### src/rtl/debug_pkg.sv
// Shared types for the debug dump sequencer: FSM state encoding, frame
// sections and the default frame length.
package debug_pkg;

    typedef enum logic [2:0] {
        IDLE,
        LOAD,
        SEND,
        WAIT_TX,
        DONE
    } state_t;

    typedef enum logic [2:0] {
        PC,
        CLK,
        RB,
        DM,
        CSUM
    } section_t;

    // PC + clock count + 32 registers + 16 data-memory words.
    localparam int DEFAULT_FRAME_WORDS = 2 + 32 + 16;

    function automatic int frame_words(input int bank_size, input int dm_words,
                                       input int csum_words);
        return 2 + bank_size + dm_words + csum_words;
    endfunction

endpackage

### src/rtl/debug_dump_sequencer_if.sv
// Read bus (register bank, data memory) and UART transmit handshake of the
// debug dump sequencer. master = sequencer side, slave = memories/UART side.
interface debug_dump_sequencer_if #(
    parameter int DATA_WIDTH     = 32,
    parameter int RBITS          = 5,
    parameter int DM_ADDR_LENGTH = 32
);
    logic [RBITS-1:0]          RB_Addr;
    logic [DATA_WIDTH-1:0]     RB_Data;
    logic [DM_ADDR_LENGTH-1:0] DM_Addr;
    logic [DATA_WIDTH-1:0]     DM_Data;
    logic [DATA_WIDTH-1:0]     tx_Data;
    logic                      tx_start;
    logic                      tx_done;

    modport master (
        output RB_Addr, DM_Addr, tx_Data, tx_start,
        input  RB_Data, DM_Data, tx_done
    );

    modport slave (
        input  RB_Addr, DM_Addr, tx_Data, tx_start,
        output RB_Data, DM_Data, tx_done
    );
endinterface

### src/rtl/dump_addr_counter.sv
// Word index of the dump frame, decoded into the frame section and the
// register-bank / data-memory read addresses.
module dump_addr_counter
    import debug_pkg::*;
#(
    parameter int RBITS          = 5,
    parameter int BANK_SIZE      = 32,
    parameter int DM_ADDR_LENGTH = 32,
    parameter int DM_DUMP_WORDS  = 16,
    parameter int IDX_W          = 6
) (
    input  logic                      clk,
    input  logic                      rst,
    input  logic                      clear,
    input  logic                      advance,
    output logic [IDX_W-1:0]          index,
    output section_t                  section,
    output logic [RBITS-1:0]          rb_addr,
    output logic [DM_ADDR_LENGTH-1:0] dm_addr
);
    localparam logic [IDX_W-1:0] RB_BASE   = IDX_W'(2);
    localparam logic [IDX_W-1:0] DM_BASE   = IDX_W'(2 + BANK_SIZE);
    localparam logic [IDX_W-1:0] CSUM_BASE = IDX_W'(2 + BANK_SIZE + DM_DUMP_WORDS);

    // NOTE: sequential state is written only with non-blocking assignments so
    // every reader sees the pre-edge value regardless of process order.
    always_ff @(posedge clk) begin
        if (rst || clear) begin
            index <= '0;
        end else if (advance) begin
            index <= index + IDX_W'(1);
        end
    end

    // With DM_DUMP_WORDS = 0 the DM range is empty, so RB runs straight into
    // the end of the frame (or the checksum word).
    always_comb begin
        section = CSUM;
        if (index == '0) begin
            section = PC;
        end else if (index == IDX_W'(1)) begin
            section = CLK;
        end else if (index < DM_BASE) begin
            section = RB;
        end else if (index < CSUM_BASE) begin
            section = DM;
        end
    end

    assign rb_addr = (section == RB) ? RBITS'(index - RB_BASE) : '0;
    assign dm_addr = (section == DM) ? DM_ADDR_LENGTH'(index - DM_BASE) : '0;

endmodule

### src/rtl/debug_dump_sequencer.sv
// Streams PC, clock count, the register bank and a data-memory window out
// through a word-wide UART handshake. Optional trailing XOR word: DUMP_CHECKSUM_EN.
module debug_dump_sequencer
    import debug_pkg::*;
#(
    parameter int DATA_WIDTH     = 32,
    parameter int RBITS          = 5,
    parameter int BANK_SIZE      = 32,
    parameter int DM_ADDR_LENGTH = 32,
    parameter int DM_DUMP_WORDS  = 16
) (
    input  logic                   clk,
    input  logic                   rst,
    input  logic                   dump_start,
    input  logic [DATA_WIDTH-1:0]  current_pc,
    input  logic [DATA_WIDTH-1:0]  clock_count,
    debug_dump_sequencer_if.master bus,
    output logic                   busy,
    output logic                   dump_done
);
`ifdef DUMP_CHECKSUM_EN
    localparam int CSUM_WORDS = 1;
`else
    localparam int CSUM_WORDS = 0;
`endif
    localparam int FRAME_WORDS = frame_words(BANK_SIZE, DM_DUMP_WORDS, CSUM_WORDS);
    // One spare code so the index never wraps even if stepped past the end.
    localparam int IDX_W = $clog2(FRAME_WORDS + 1);
    localparam logic [IDX_W-1:0] LAST_IDX = IDX_W'(FRAME_WORDS - 1);

    state_t                state, state_next;
    section_t              section;
    logic [IDX_W-1:0]      index;
    logic                  last;
    logic                  idx_clear;
    logic                  idx_advance;
    logic [DATA_WIDTH-1:0] word_sel;

    dump_addr_counter #(
        .RBITS          (RBITS),
        .BANK_SIZE      (BANK_SIZE),
        .DM_ADDR_LENGTH (DM_ADDR_LENGTH),
        .DM_DUMP_WORDS  (DM_DUMP_WORDS),
        .IDX_W          (IDX_W)
    ) u_addr_counter (
        .clk     (clk),
        .rst     (rst),
        .clear   (idx_clear),
        .advance (idx_advance),
        .index   (index),
        .section (section),
        .rb_addr (bus.RB_Addr),
        .dm_addr (bus.DM_Addr)
    );

    assign last = (index == LAST_IDX);

    always_ff @(posedge clk) begin
        if (rst) begin
            state <= IDLE;
        end else begin
            state <= state_next;
        end
    end

    // NOTE: every always_comb output gets a default first, so no path can
    // leave a signal unassigned and infer a latch.
    always_comb begin
        state_next  = state;
        idx_clear   = 1'b0;
        idx_advance = 1'b0;
        case (state)
            IDLE: begin
                if (dump_start) begin
                    state_next = LOAD;
                    idx_clear  = 1'b1;
                end
            end
            LOAD:    state_next = SEND;
            SEND:    state_next = WAIT_TX;
            WAIT_TX: begin
                if (bus.tx_done) begin
                    if (last) begin
                        state_next = DONE;
                    end else begin
                        state_next  = LOAD;
                        idx_advance = 1'b1;
                    end
                end
            end
            DONE: begin
                state_next = IDLE;
                idx_clear  = 1'b1;
            end
            default: state_next = IDLE;
        endcase
    end

`ifdef DUMP_CHECKSUM_EN
    logic [DATA_WIDTH-1:0] csum;

    always_ff @(posedge clk) begin
        if (rst || (state == IDLE && dump_start)) begin
            csum <= '0;
        end else if (state == SEND && section != CSUM) begin
            csum <= csum ^ word_sel;
        end
    end
`endif

    always_comb begin
        word_sel = '0;
        case (section)
            PC:  word_sel = current_pc;
            CLK: word_sel = clock_count;
            RB:  word_sel = bus.RB_Data;
            DM:  word_sel = bus.DM_Data;
            default: begin
`ifdef DUMP_CHECKSUM_EN
                word_sel = csum;
`endif
            end
        endcase
    end

    // Word and strobe leave SEND together, so tx_Data is already valid
    // while tx_start is high and stays put for the whole WAIT_TX.
    always_ff @(posedge clk) begin
        if (rst) begin
            bus.tx_Data  <= '0;
            bus.tx_start <= 1'b0;
        end else begin
            bus.tx_start <= (state == SEND);
            if (state == SEND) begin
                bus.tx_Data <= word_sel;
            end
        end
    end

    assign busy      = (state == LOAD) || (state == SEND) || (state == WAIT_TX);
    assign dump_done = (state == DONE);

endmodule

### src/flat_wrapper.sv
// flat-port wrapper written by rule: the top's interface ports become plain ports
module debug_dump_sequencer_flat import debug_pkg::*;
#(
    parameter int DATA_WIDTH     = 32,
    parameter int RBITS          = 5,
    parameter int BANK_SIZE      = 32,
    parameter int DM_ADDR_LENGTH = 32,
    parameter int DM_DUMP_WORDS  = 16
)
  (clk, rst, dump_start, current_pc, clock_count, busy, dump_done, bus_RB_Addr, bus_DM_Addr, bus_tx_Data, bus_tx_start, bus_RB_Data, bus_DM_Data, bus_tx_done);
  debug_dump_sequencer_if #(.DATA_WIDTH(DATA_WIDTH), .RBITS(RBITS), .DM_ADDR_LENGTH(DM_ADDR_LENGTH)) bus_i ();
  input  logic clk;
  input  logic rst;
  input  logic dump_start;
  input  logic [DATA_WIDTH-1:0] current_pc;
  input  logic [DATA_WIDTH-1:0] clock_count;
  output logic busy;
  output logic dump_done;
  output wire logic [$bits(bus_i.RB_Addr)-1:0] bus_RB_Addr;
  output wire logic [$bits(bus_i.DM_Addr)-1:0] bus_DM_Addr;
  output wire logic [$bits(bus_i.tx_Data)-1:0] bus_tx_Data;
  output wire logic [$bits(bus_i.tx_start)-1:0] bus_tx_start;
  input wire logic [$bits(bus_i.RB_Data)-1:0] bus_RB_Data;
  input wire logic [$bits(bus_i.DM_Data)-1:0] bus_DM_Data;
  input wire logic [$bits(bus_i.tx_done)-1:0] bus_tx_done;
  assign bus_RB_Addr = bus_i.RB_Addr;
  assign bus_DM_Addr = bus_i.DM_Addr;
  assign bus_tx_Data = bus_i.tx_Data;
  assign bus_tx_start = bus_i.tx_start;
  assign bus_i.RB_Data = bus_RB_Data;
  assign bus_i.DM_Data = bus_DM_Data;
  assign bus_i.tx_done = bus_tx_done;
  debug_dump_sequencer #(.DATA_WIDTH(DATA_WIDTH), .RBITS(RBITS), .BANK_SIZE(BANK_SIZE), .DM_ADDR_LENGTH(DM_ADDR_LENGTH), .DM_DUMP_WORDS(DM_DUMP_WORDS)) u_core (.clk(clk), .rst(rst), .dump_start(dump_start), .current_pc(current_pc), .clock_count(clock_count), .bus(bus_i), .busy(busy), .dump_done(dump_done));
endmodule
### config.mk
export PLATFORM = asap7
export DESIGN_NAME = debug_dump_sequencer_flat
export DESIGN_NICKNAME = d
export VERILOG_FILES = /design/src/rtl/debug_pkg.sv /design/src/rtl/debug_dump_sequencer_if.sv /design/src/rtl/dump_addr_counter.sv /design/src/rtl/debug_dump_sequencer.sv /design/src/flat_wrapper.sv
export SDC_FILE = /design/constraint.sdc
export NUM_CORES = 1
export LEC_CHECK = 0
export ABC_AREA = 1
export BUFFER_PORTS_ARGS = -buffer_cell BUFx2_ASAP7_75t_R
export CAP_MARGIN = 40
export CORE_MARGIN = 2
export CORE_UTILIZATION = 45
export CORNER = TC
export DETAILED_ROUTE_END_ITERATION = 10
export PLACE_DENSITY = 0.76
export SETUP_SLACK_MARGIN = 50.0
export SLEW_MARGIN = 40
export SYNTH_ARGS = -nofsm -noshare
export SYNTH_HDL_FRONTEND = slang
export SYNTH_SLANG_ARGS = --single-unit
### constraint.sdc
# times in ps, capacitances in fF
create_clock -name clk -period 240 [get_ports clk]
set_clock_uncertainty 5 [all_clocks]
set_input_delay 12 -clock clk [delete_from_list [all_inputs] [get_ports clk]]
set_output_delay 12 -clock clk [all_outputs]
set_load 1 [all_outputs]
==> results of run 1 <==
## logic make-up after synthesis
| logic type | Yosys count |
|---|---|
| AOI/OAI and AO/OA | 146 |
| xor gates and xnor gates | 5 |
| buffers and inverters | 113 |
| DFF | 42 |
| other | 1 |
| and+or+nand+nor | 181 |
## cell usage in the layout (no fill, tap or decap)
cell        n
NAND3x1    20
INVx2       4
INVx4       1
AND3x4      1
AOI21x1    72
OR3x1       2
BUFx4f      2
BUFx6f     25
BUFx10      2
OR4x1       1
BUFx4       5
AND2x4      3
BUFx12f     7
INVx3       1
DFFHQNx1   41
NAND2x2     7
NOR3x2      2
NAND2x1    42
AO21x1     33
XOR2x2      5
INVx1      43
NAND3x2    13
DFFHQNx2    1
TIELOx1    28
OA21x2      5
BUFx3      34
AND2x2      4
NOR2x1     44
NOR3x1      1
AND3x1     36
AO21x2      1
BUFx2     363
NOR2x2      5
OAI21x1    35
## worst reg2reg max path: stages (launching register included)
cell and delay (ps):
DFFHQNx1 71, NAND2x2 21, BUFx3 24, BUFx6f 18, NOR3x2 16, BUFx6f 27, BUFx12f 26, NAND3x2 16
NAND2x1 20, NOR2x1 14, AOI21x1 13
## state kept, by name, indices dropped and copies added, names as in the netlist
signal                       flops
u_core.u_addr_counter.index      6
u_core.bus.tx_start              1
u_core.state                     3
u_core.bus.tx_Data              32
## metal layers
layer	track usage	vias to the layer above	part of all wire
M7	0.000250	-	0
M6	0	0	0
M5	0.0448	2	0.084
M4	0.0389	130	0.12
M3	0.200	472	0.50
M2	0.188	3082	0.30
M1	-	2329	-
## final cells by class
cell class	instances	area, µm²	area share
Tie cell	28	1.22	0.0133
Sequential cell	42	12.3	0.133
Tap cell	80	2.33	0.0253
Multi-Input combinational cell	332	38.2	0.414
Clock buffer	8	0.904	0.00979
Inverter	49	2.27	0.0246
Timing Repair Buffer	430	35.2	0.381
## power groups by stage
stage               Sequential, mW  Clock, mW  Combinational [mW]
floorplan                    0.260          0               0.136
CTS                          0.253      0.139               0.256
global placement             0.261          0               0.205
global route                 0.254      0.143               0.289
detailed placement           0.262          0               0.208
finish                       0.253      0.138               0.276
## metrics by stage
stage                     total power [mW]  utilization  area [µm²]  hold slack, ps
after global placement               0.467        0.588        70.7            34.1
after CTS                            0.648        0.718        86.3           -12.8
after floorplan                      0.397            -        58.2            15.6
after global routing                 0.687        0.769        92.4           0.142
final                                0.667        0.769        92.4           -1.17
after detailed placement             0.470        0.588        70.7            34.7
## worst max-delay path by stage
| stage | from | endpoint | slack, ps | cells past startpoint |
|---|---|---|---|---|
| CTS | u_core.u_addr_counter.index[3] | bus_DM_Addr[0] | -47 | 7 |
| floorplan | u_core.u_addr_counter.index[2] | u_core.bus.tx_Data[17] | -10 | 6 |
| global route | u_core.u_addr_counter.index[3] | bus_DM_Addr[0] | -54 | 7 |
| finish | u_core.u_addr_counter.index[3] | bus_DM_Addr[0] | -45 | 7 |
| global placement | u_core.u_addr_counter.index[3] | u_core.bus.tx_Data[29] | -4 | 8 |
| detailed placement | u_core.u_addr_counter.index[3] | u_core.bus.tx_Data[29] | -6 | 8 |
## what timing repair did
action,in CTS,in global routing
pin swaps,20,43
endpoints found under the hold margin,40,31
gates resized for setup,33,27
hold buffers,155,37
endpoints found under the setup margin,51,51
setup buffers,20,7
cloned,3,1
==> run_results.csv, run 1 <==
group,metric,value,unit
setup_path,crit_family,"flip-flops",
setup_path,reg2reg_depth,10,
drt,vias_per_cell,6.21,
final_layout,antenna_cells,0,
placed_design,place_ws,-6.43,ps
final_layout,syn_to_final_growth,63.7,%
hold_path,whs_endpoint,"u_core.bus.tx_Data[7]",
power,p_int,454,µW
floorplanning,die_area,231,µm²
drt,drt_pass1_iterations,4,
cts,clock_latency,57,ps
drt,drt_wl_total,2060,µm
timing,hold_viol,1,
cts,cts-htree-levels,2,
yosys,yosys.area.top_type,"DFFHQNx1",
yosys,yosys-top-cells-area,"DFFHQNx1 22%, AOI21x1 15%, NAND3x1 9.4%",
floorplanning,core,120,µm²
cts,cts_root_buf,"BUFx4",
power,p_leak,93.8,nW
cts,clkSinkCount,42,
final_layout,layout.nets,1020,
yosys,synthCells,488,
setup_path,ff2ff_setup_slack,-42,ps
timing,setup_ws,-45.5,ps
placed_design,gp_congestion,0.582,
drt,vias,6015,
final_layout,drive_above_1_share,0.552,
cts,clockBufferDepth,2,
setup_path,cpMostUsedCell,"BUFx6f",
yosys,yosys.cell_types.count,27,
setup_path,crit_slowest_cell,"DFFHQNx1",
timing,finalSetupViolations,47,
hold_path,hold_path_class,"primary input to flop",
final_layout,fillers,512,
yosys,mappedNetlistArea,56.4,µm²
timing,min_period,285,ps
drt,drt_iter0_markers,68,
setup_path,crit_path_cell_trace,"NAND2x2 > INVx2 > AO21x2 > NOR2x2 > BUFx6f > AND2x4 > BUFx6f",
power,peakVddDrop,0.00432,V
final_layout,final_cells,969,
floorplanning,row_count,40,
timing,tns,-1500,ps
power,sequentialPowerShare,0.379,
yosys,synth_comb_area_leader,"simple AND/OR/NAND/NOR gates",
setup_path,slowest_delay,67,ps
floorplanning,die_height,15.2,µm
power,comb_power_share,0.414,
setup_path,cp.arrival,269,ps
hold_path,hold_path_depth,5,
run,cap_violations,0,
yosys,synth_warnings,1,
drt,drc_errors,0,
setup_path,reg2reg_from,"u_core.u_addr_counter.index[1]",
yosys,synthSimpleGateAreaFrac,0.335,
power,p_sw_frac,0.319,
floorplanning,start_util,0.470,
power,switching_power,213,µW
yosys,synth_top_area_frac,0.217,
setup_path,start_kind,"flop",
timing,relSlewSlack,0.588,
setup_path,r2r-end,"u_core.bus.tx_Data[5]",
drt,drtAntennaViolNets,0,
yosys,synthFlopType,"DFFHQNx1",
timing,finalHoldWorstSlack,-1.17,ps
setup_path,cp-end-kind,"output port",
setup_path,crit_buf_inv,3,
placed_design,dpl.hpwl,1330,µm
global_route,grt_start_max_net_pins,35,
drt,drt-m2-wl,624,µm
yosys,synthAdderAreaFrac,0,
cts,cts_buffers,5,
yosys,synth-seq-cells,42,
global_route,first_global_vias,5709,
setup_path,cp.required,223,ps
yosys,yosysSeqAreaShare,0.217,
global_route,grt_pass1_wl,2890,µm
yosys,synth_compound_area_frac,0.283,
yosys,synth_top_cells_by_count,"72 x AOI21x1, 47 x INVx1, 47 x NAND2x1",
global_route,grt_usage,0.0968,
power,powerDensity,7220,nW/µm²
run_status,outcome,"complete, but fails checks",
yosys,yosysMostFrequentCell,"AOI21x1",
drt,routed-wl-m3,1020,µm
setup_path,crit_fanout,5,
floorplanning,die_w,15.2,µm
run_status,violations,"hold timing, setup timing",
timing,worst_pin_slew,132,ps
hold_path,hold_start,"current_pc[7]",
cts,clk_pin_slew_worst_paths,25,ps
yosys,synthXorXnorAreaFrac,0.0142,
floorplanning,ios,204,
cts,cts_tree,"built",
yosys,synthArstFlopShare,0,
placed_design,portBuffers,175,
timing,drv_slew,0,
power,clkPwrFrac,0.207,
drt,wl_per_cell,2.12,µm
yosys,synth.avg_cell_area,0.116,µm²
placed_design,dpl.cell_count,738,
global_route,grt-ovfl-total,0,
drt,wl_m4,238,µm
setup_path,crit_type,"flop to output port",
timing,rsz0062_at_grt,"true",
timing,fmax,3500,MHz
timing,timing.final.crit_share,1.19,
Note: power is estimated with default switching activity, not from simulation.
==> inputs of run 2 (changes only) <==
--- a/config.mk
+++ b/config.mk
@@ -8,8 +8,10 @@
 export ABC_AREA = 1
 export BUFFER_PORTS_ARGS = -buffer_cell BUFx2_ASAP7_75t_R
 export CAP_MARGIN = 40
+export CELL_PAD_IN_SITES_DETAIL_PLACEMENT = 2
+export CELL_PAD_IN_SITES_GLOBAL_PLACEMENT = 2
 export CORE_MARGIN = 2
-export CORE_UTILIZATION = 45
+export CORE_UTILIZATION = 26
 export CORNER = TC
 export DETAILED_ROUTE_END_ITERATION = 10
 export PLACE_DENSITY = 0.76
==> run_results.csv, run 2 (synthesis gave the netlist of run 1 again) <==
group,metric,value,unit
floorplanning,row_count,53,
floorplanning,die_height,18.7,µm
timing,relSlewSlack,0.605,
drt,drt_pass1_iterations,3,
global_route,grt_usage,0.0850,
hold_path,hold_path_depth,6,
power,clkPwrFrac,0.206,
setup_path,cp-end-kind,"output port",
timing,setup_ws,-52.7,ps
setup_path,crit_buf_inv,3,
final_layout,largest_register_ffs,32,
power,p_leak,98.9,nW
final_layout,layout.nets,1050,
floorplanning,core,209,µm²
final_layout,seqCellArea,12.3,µm²
run,cap_violations,0,
placed_design,dpl.cell_count,767,
power,sequentialPowerShare,0.366,
floorplanning,die_w,18.7,µm
setup_path,crit_cells,8,
power,p_int,465,µW
cts,cts-htree-levels,2,
floorplanning,start_util,0.270,
drt,wl_per_cell,2.72,µm
setup_path,cp.required,223,ps
cts,clk_pin_slew_worst_paths,27,ps
power,switching_power,230,µW
drt,drt_wl_total,2790,µm
global_route,grt_pass1_wl,3670,µm
final_layout,syn_to_final_growth,72.3,%
timing,min_period,293,ps
placed_design,portBuffers,175,
global_route,first_global_vias,6292,
drt,drt_iter0_markers,89,
power,comb_power_share,0.429,
timing,fmax,3420,MHz
floorplanning,die_area,351,µm²
run_status,outcome,"complete, but fails checks",
final_layout,final_util,0.464,
final_layout,final_common_cell,"BUFx2",
setup_path,crit_type,"flop to output port",
timing,worst_pin_slew,127,ps
placed_design,gp_congestion,0.530,
drt,drc_errors,0,
global_route,grt-ovfl-total,0,
drt,vias_per_cell,6.09,
cts,clockBufferDepth,2,
timing,rsz0062_at_grt,"true",
setup_path,cp.arrival,276,ps
timing,drv_slew,0,
cts,clock_latency,59,ps
final_layout,final_cells,1025,
final_layout,multi_input_area,39.5,µm²
timing,hold_viol,0,
drt,drtAntennaViolNets,0,
power,peakVddDrop,0.00296,V
floorplanning,ios,204,
final_layout,top_regs,"u_core.bus.tx_Data: 32 flops, u_core.u_addr_counter.index: 6 flops, u_core.state: 3 flops",
setup_path,crit_family,"simple AND/OR/NAND/NOR gates",
final_layout,final_cell_mix,"385 x BUFx2, 72 x AOI21x1, 44 x NOR2x1",
drt,vias,6239,
power,p_sw_frac,0.331,
cts,cts_buffers,5,
setup_path,crit_path_cell_trace,"NAND2x2 > NOR2x2 > NOR2x2 > NOR2x2 > BUFx6f > INVx4 > NOR2x1 > BUFx3",
timing,finalHoldWorstSlack,2.22,ps
timing,tns,-1816,ps
hold_path,hold_path_class,"primary input to flop",
final_layout,antenna_cells,0,
cts,cts_root_buf,"BUFx4",
final_layout,fillers,1481,
setup_path,slowest_delay,73,ps
final_layout,drive_above_1_share,0.579,
global_route,grt_start_max_net_pins,33,
drt,wl_m4,243,µm
setup_path,cpMostUsedCell,"NOR2x2",
power,powerDensity,7150,nW/µm²
setup_path,start_kind,"flop",
timing,timing.final.crit_share,1.22,
setup_path,reg2reg_depth,10,
final_layout,largest_register,"u_core.bus.tx_Data",
cts,cts_tree,"built",
placed_design,dpl.hpwl,1660,µm
setup_path,crit_slowest_cell,"DFFHQNx1",
timing,finalSetupViolations,47,
drt,drt-m2-wl,888,µm
drt,routed-wl-m3,1490,µm
run_status,violations,"setup timing",
cts,clkSinkCount,42,
placed_design,place_ws,-8.99,ps
setup_path,crit_fanout,4,
[run 2: worst paths after layout]
kind | from | end | slack [ps]
worst max register to register | u_core.u_addr_counter.index[2] | u_core.bus.tx_Data[30] | -52
worst max-delay path | u_core.u_addr_counter.index[2] | bus_DM_Addr[3] | -53
worst min register to register | u_core.bus.tx_Data[11] | u_core.bus.tx_Data[11] | 61
worst min-delay path | bus_RB_Data[17] | u_core.bus.tx_Data[17] | 2
[run 2: power groups by stage]
stage	combinational [mW]	sequential [mW]	clock, mW
after global routing	0.313	0.255	0.151
after detailed placement	0.213	0.262	0
after CTS	0.269	0.253	0.145
final	0.298	0.254	0.143
after global placement	0.210	0.261	0
after floorplan	0.136	0.260	0
[run 2: cell type report]
class | instances | share of cell area
Sequential cell | 42 | 0.126
Tie cell | 28 | 0.0126
Inverter | 49 | 0.0237
Clock buffer | 8 | 0.00930
Timing Repair Buffer | 460 | 0.390
Tap cell | 106 | 0.0318
Multi-Input combinational cell | 332 | 0.406
[run 2: what timing repair did]
| action | 4_1_cts | 5_1_grt |
|---|---|---|
| resized for setup | 56 | 27 |
| pin swaps | 47 | 57 |
| setup buffers | 14 | 8 |
| setup endpoints to repair | 51 | 52 |
| hold endpoints to repair | 42 | 32 |
| gates cloned | 4 | 4 |
| hold buffers | 160 | 60 |
[run 2: through the flow]
stage	area, µm²	power [mW]
floorplan	58.2	0.397
global placement	71.8	0.471
detailed placement	71.8	0.475
CTS	89.3	0.667
global route	97.2	0.720
finish	97.2	0.695
[run 2: worst reg2reg max path, stage by stage (launching register included)]
cell	delay [ps]
DFFHQNx1	74
NAND2x2	22
BUFx6f	24
BUFx6f	17
NOR3x2	20
BUFx6f	27
BUFx12f	22
NAND3x1	19
NAND2x1	19
NOR2x1	16
AOI21x1	15
[run 2: layer usage]
metal  vias up  track usage  part of all wire
M3         342        0.192              0.53
M1        2382            -                 -
M5           0       0.0332             0.059
M4         127       0.0411             0.087
M6           0            0                 0
M2        3388        0.145              0.32
M7           -            0                 0
==> inputs of run 3 (changes only) <==
--- a/config.mk
+++ b/config.mk
@@ -11,10 +11,10 @@
 export CELL_PAD_IN_SITES_DETAIL_PLACEMENT = 2
 export CELL_PAD_IN_SITES_GLOBAL_PLACEMENT = 2
 export CORE_MARGIN = 2
-export CORE_UTILIZATION = 26
+export CORE_UTILIZATION = 28
 export CORNER = TC
 export DETAILED_ROUTE_END_ITERATION = 10
-export PLACE_DENSITY = 0.76
+export PLACE_DENSITY = 0.78
 export SETUP_SLACK_MARGIN = 50.0
 export SLEW_MARGIN = 40
 export SYNTH_ARGS = -nofsm -noshare
==> constraint.sdc (replaced) <==
# times in ps, capacitances in fF
create_clock -name clk -period 285 [get_ports clk]
set_clock_uncertainty 5 [all_clocks]
set_input_delay 14.25 -clock clk [delete_from_list [all_inputs] [get_ports clk]]
set_output_delay 14.25 -clock clk [all_outputs]
set_load 1 [all_outputs]
==> run_results.csv, run 3 (synthesis gave the netlist of run 1 again) <==
group,metric,value,unit
run_status,outcome,"complete, but fails checks",
run_status,violations,"setup timing",
cts,clk_pin_slew_worst_paths,27,ps
final_layout,drive_above_1_share,0.558,
setup_path,start_kind,"flop",
placed_design,portBuffers,175,
setup_path,slowest_delay,74,ps
cts,cts-htree-levels,2,
cts,clockBufferDepth,2,
final_layout,final_cells,998,
final_layout,fillers,1464,
power,p_leak,94.4,nW
floorplanning,start_util,0.291,
setup_path,crit_path_cell_trace,"AND2x2 > AOI21x1 > BUFx10 > NOR2x2 > NOR2x1 > BUFx3",
drt,dr.max_layer_used,"M5",
timing,finalHoldWorstSlack,1.99,ps
timing,timing.final.crit_share,1.01,
global_route,grt_usage,0.0892,
cts,cts_buffers,5,
setup_path,crit_type,"flop to output port",
power,powerDensity,6110,nW/µm²
floorplanning,core,194,µm²
timing,rsz0062_at_grt,"true",
hold_path,hold_start,"bus_RB_Data[17]",
final_layout,layout.nets,1027,
hold_path,hold_path_class,"primary input to flop",
final_layout,syn_to_final_growth,65.6,%
final_layout,top_regs,"u_core.bus.tx_Data: 32 flops, u_core.u_addr_counter.index: 6 flops, u_core.state: 3 flops",
timing,min_period,288,ps
setup_path,crit_buf_inv,2,
setup_path,cp-end-kind,"output port",
placed_design,dpl.cell_count,751,
drt,routed-wl-m3,1430,µm
setup_path,cp.required,266,ps
drt,drt_wl_total,2750,µm
placed_design,place_ws,23.2,ps
cts,cts_tree,"built",
final_layout,antenna_cells,0,
final_layout,largest_register_ffs,32,
final_layout,final_common_cell,"BUFx2",
final_layout,seqCellArea,12.3,µm²
final_layout,final_area,93.5,µm²
timing,finalSetupViolations,7,
drt,wl_m4,255,µm
timing,relSlewSlack,0.624,
cts,clkSinkCount,42,
power,peakVddDrop,0.00180,V
placed_design,dpl.hpwl,1610,µm
global_route,grt-ovfl-total,0,
timing,hold_viol,0,
final_layout,final_cell_mix,"368 x BUFx2, 72 x AOI21x1, 44 x NOR2x1",
setup_path,crit_family,"flip-flops",
setup_path,cp-startpoint,"u_core.u_addr_counter.index[2]",
drt,drtAntennaViolNets,0,
final_layout,final_util,0.482,
drt,drt_iter0_markers,55,
setup_path,cp.arrival,268,ps
floorplanning,die_height,18.2,µm
global_route,first_global_vias,6207,
timing,worst_pin_slew,120,ps
final_layout,largest_register,"u_core.bus.tx_Data",
run,cap_violations,0,
timing,tns,-8.86,ps
floorplanning,die_w,18.2,µm
drt,wl_per_cell,2.76,µm
drt,drc_errors,0,
floorplanning,die_area,331,µm²
setup_path,crit_slowest_cell,"DFFHQNx2",
timing,drv_slew,0,
placed_design,gp_congestion,0.546,
drt,vias,6114,
cts,clock_latency,60,ps
global_route,grt_pass1_wl,3630,µm
drt,drt_pass1_iterations,4,
timing,setup_ws,-2.55,ps
cts,cts_root_buf,"BUFx4",
power,total_power,571,µW
drt,drt-m2-wl,910,µm
placed_design,place_area,69.6,µm²
setup_path,reg2reg_from,"u_core.u_addr_counter.index[3]",
setup_path,crit_fanout,4,
timing,fmax,3480,MHz
final_layout,multi_input_area,38.0,µm²
drt,vias_per_cell,6.13,
floorplanning,row_count,51,
global_route,grt_start_max_net_pins,37,
floorplanning,ios,204,
-- run 3: power breakdown --
part           leakage [nW]  internal (mW)  switching (mW)
logic                  83.9          0.125           0.115
registers              9.45          0.203          0.0113
clock network          1.11         0.0563          0.0603
-- run 3: layout make-up --
class | instances | share of cell area
inverters | 49 | 0.0245
tie cells | 28 | 0.0131
flip-flops and latches | 42 | 0.131
clock buffers | 8 | 0.00967
multi-input cells | 332 | 0.406
repair buffers | 437 | 0.383
well taps | 102 | 0.0318
-- run 3: worst min-delay path: cells and delay by family --
kind / cells / cell delay (ps)
AOI/OAI and AO/OA: 2 / 16
buffers and inverters: 2 / 34
and+or+nand+nor: 2 / 16
-- run 3: per-layer routing --
layer | up-vias | track usage
M7 | - | 0
M6 | 0 | 0
M4 | 129 | 0.0448
M1 | 2347 | -
M2 | 3274 | 0.156
M3 | 364 | 0.201
M5 | 0 | 0.0290
-- run 3: final timing paths --
| path | to | slack, ps | depth (start not counted) |
|---|---|---|---|
| worst max-delay path | bus_RB_Addr[0] | -3 | 6 |
| worst min-delay path | u_core.bus.tx_Data[17] | 2 | 6 |
| worst max register to register | u_core.bus.tx_Data[24] | -2 | 9 |
| worst min register to register | u_core.bus.tx_Data[18] | 62 | 2 |
-- run 3: timing repair --
item                                    in CTS  in global routing
resized for setup                           35                 51
cloned                                       5                  2
hold buffers                               157                 44
pin swaps                                    8                 69
endpoints found under the setup margin      47                 48
endpoints found under the hold margin       42                 32
setup buffers                               18                 13
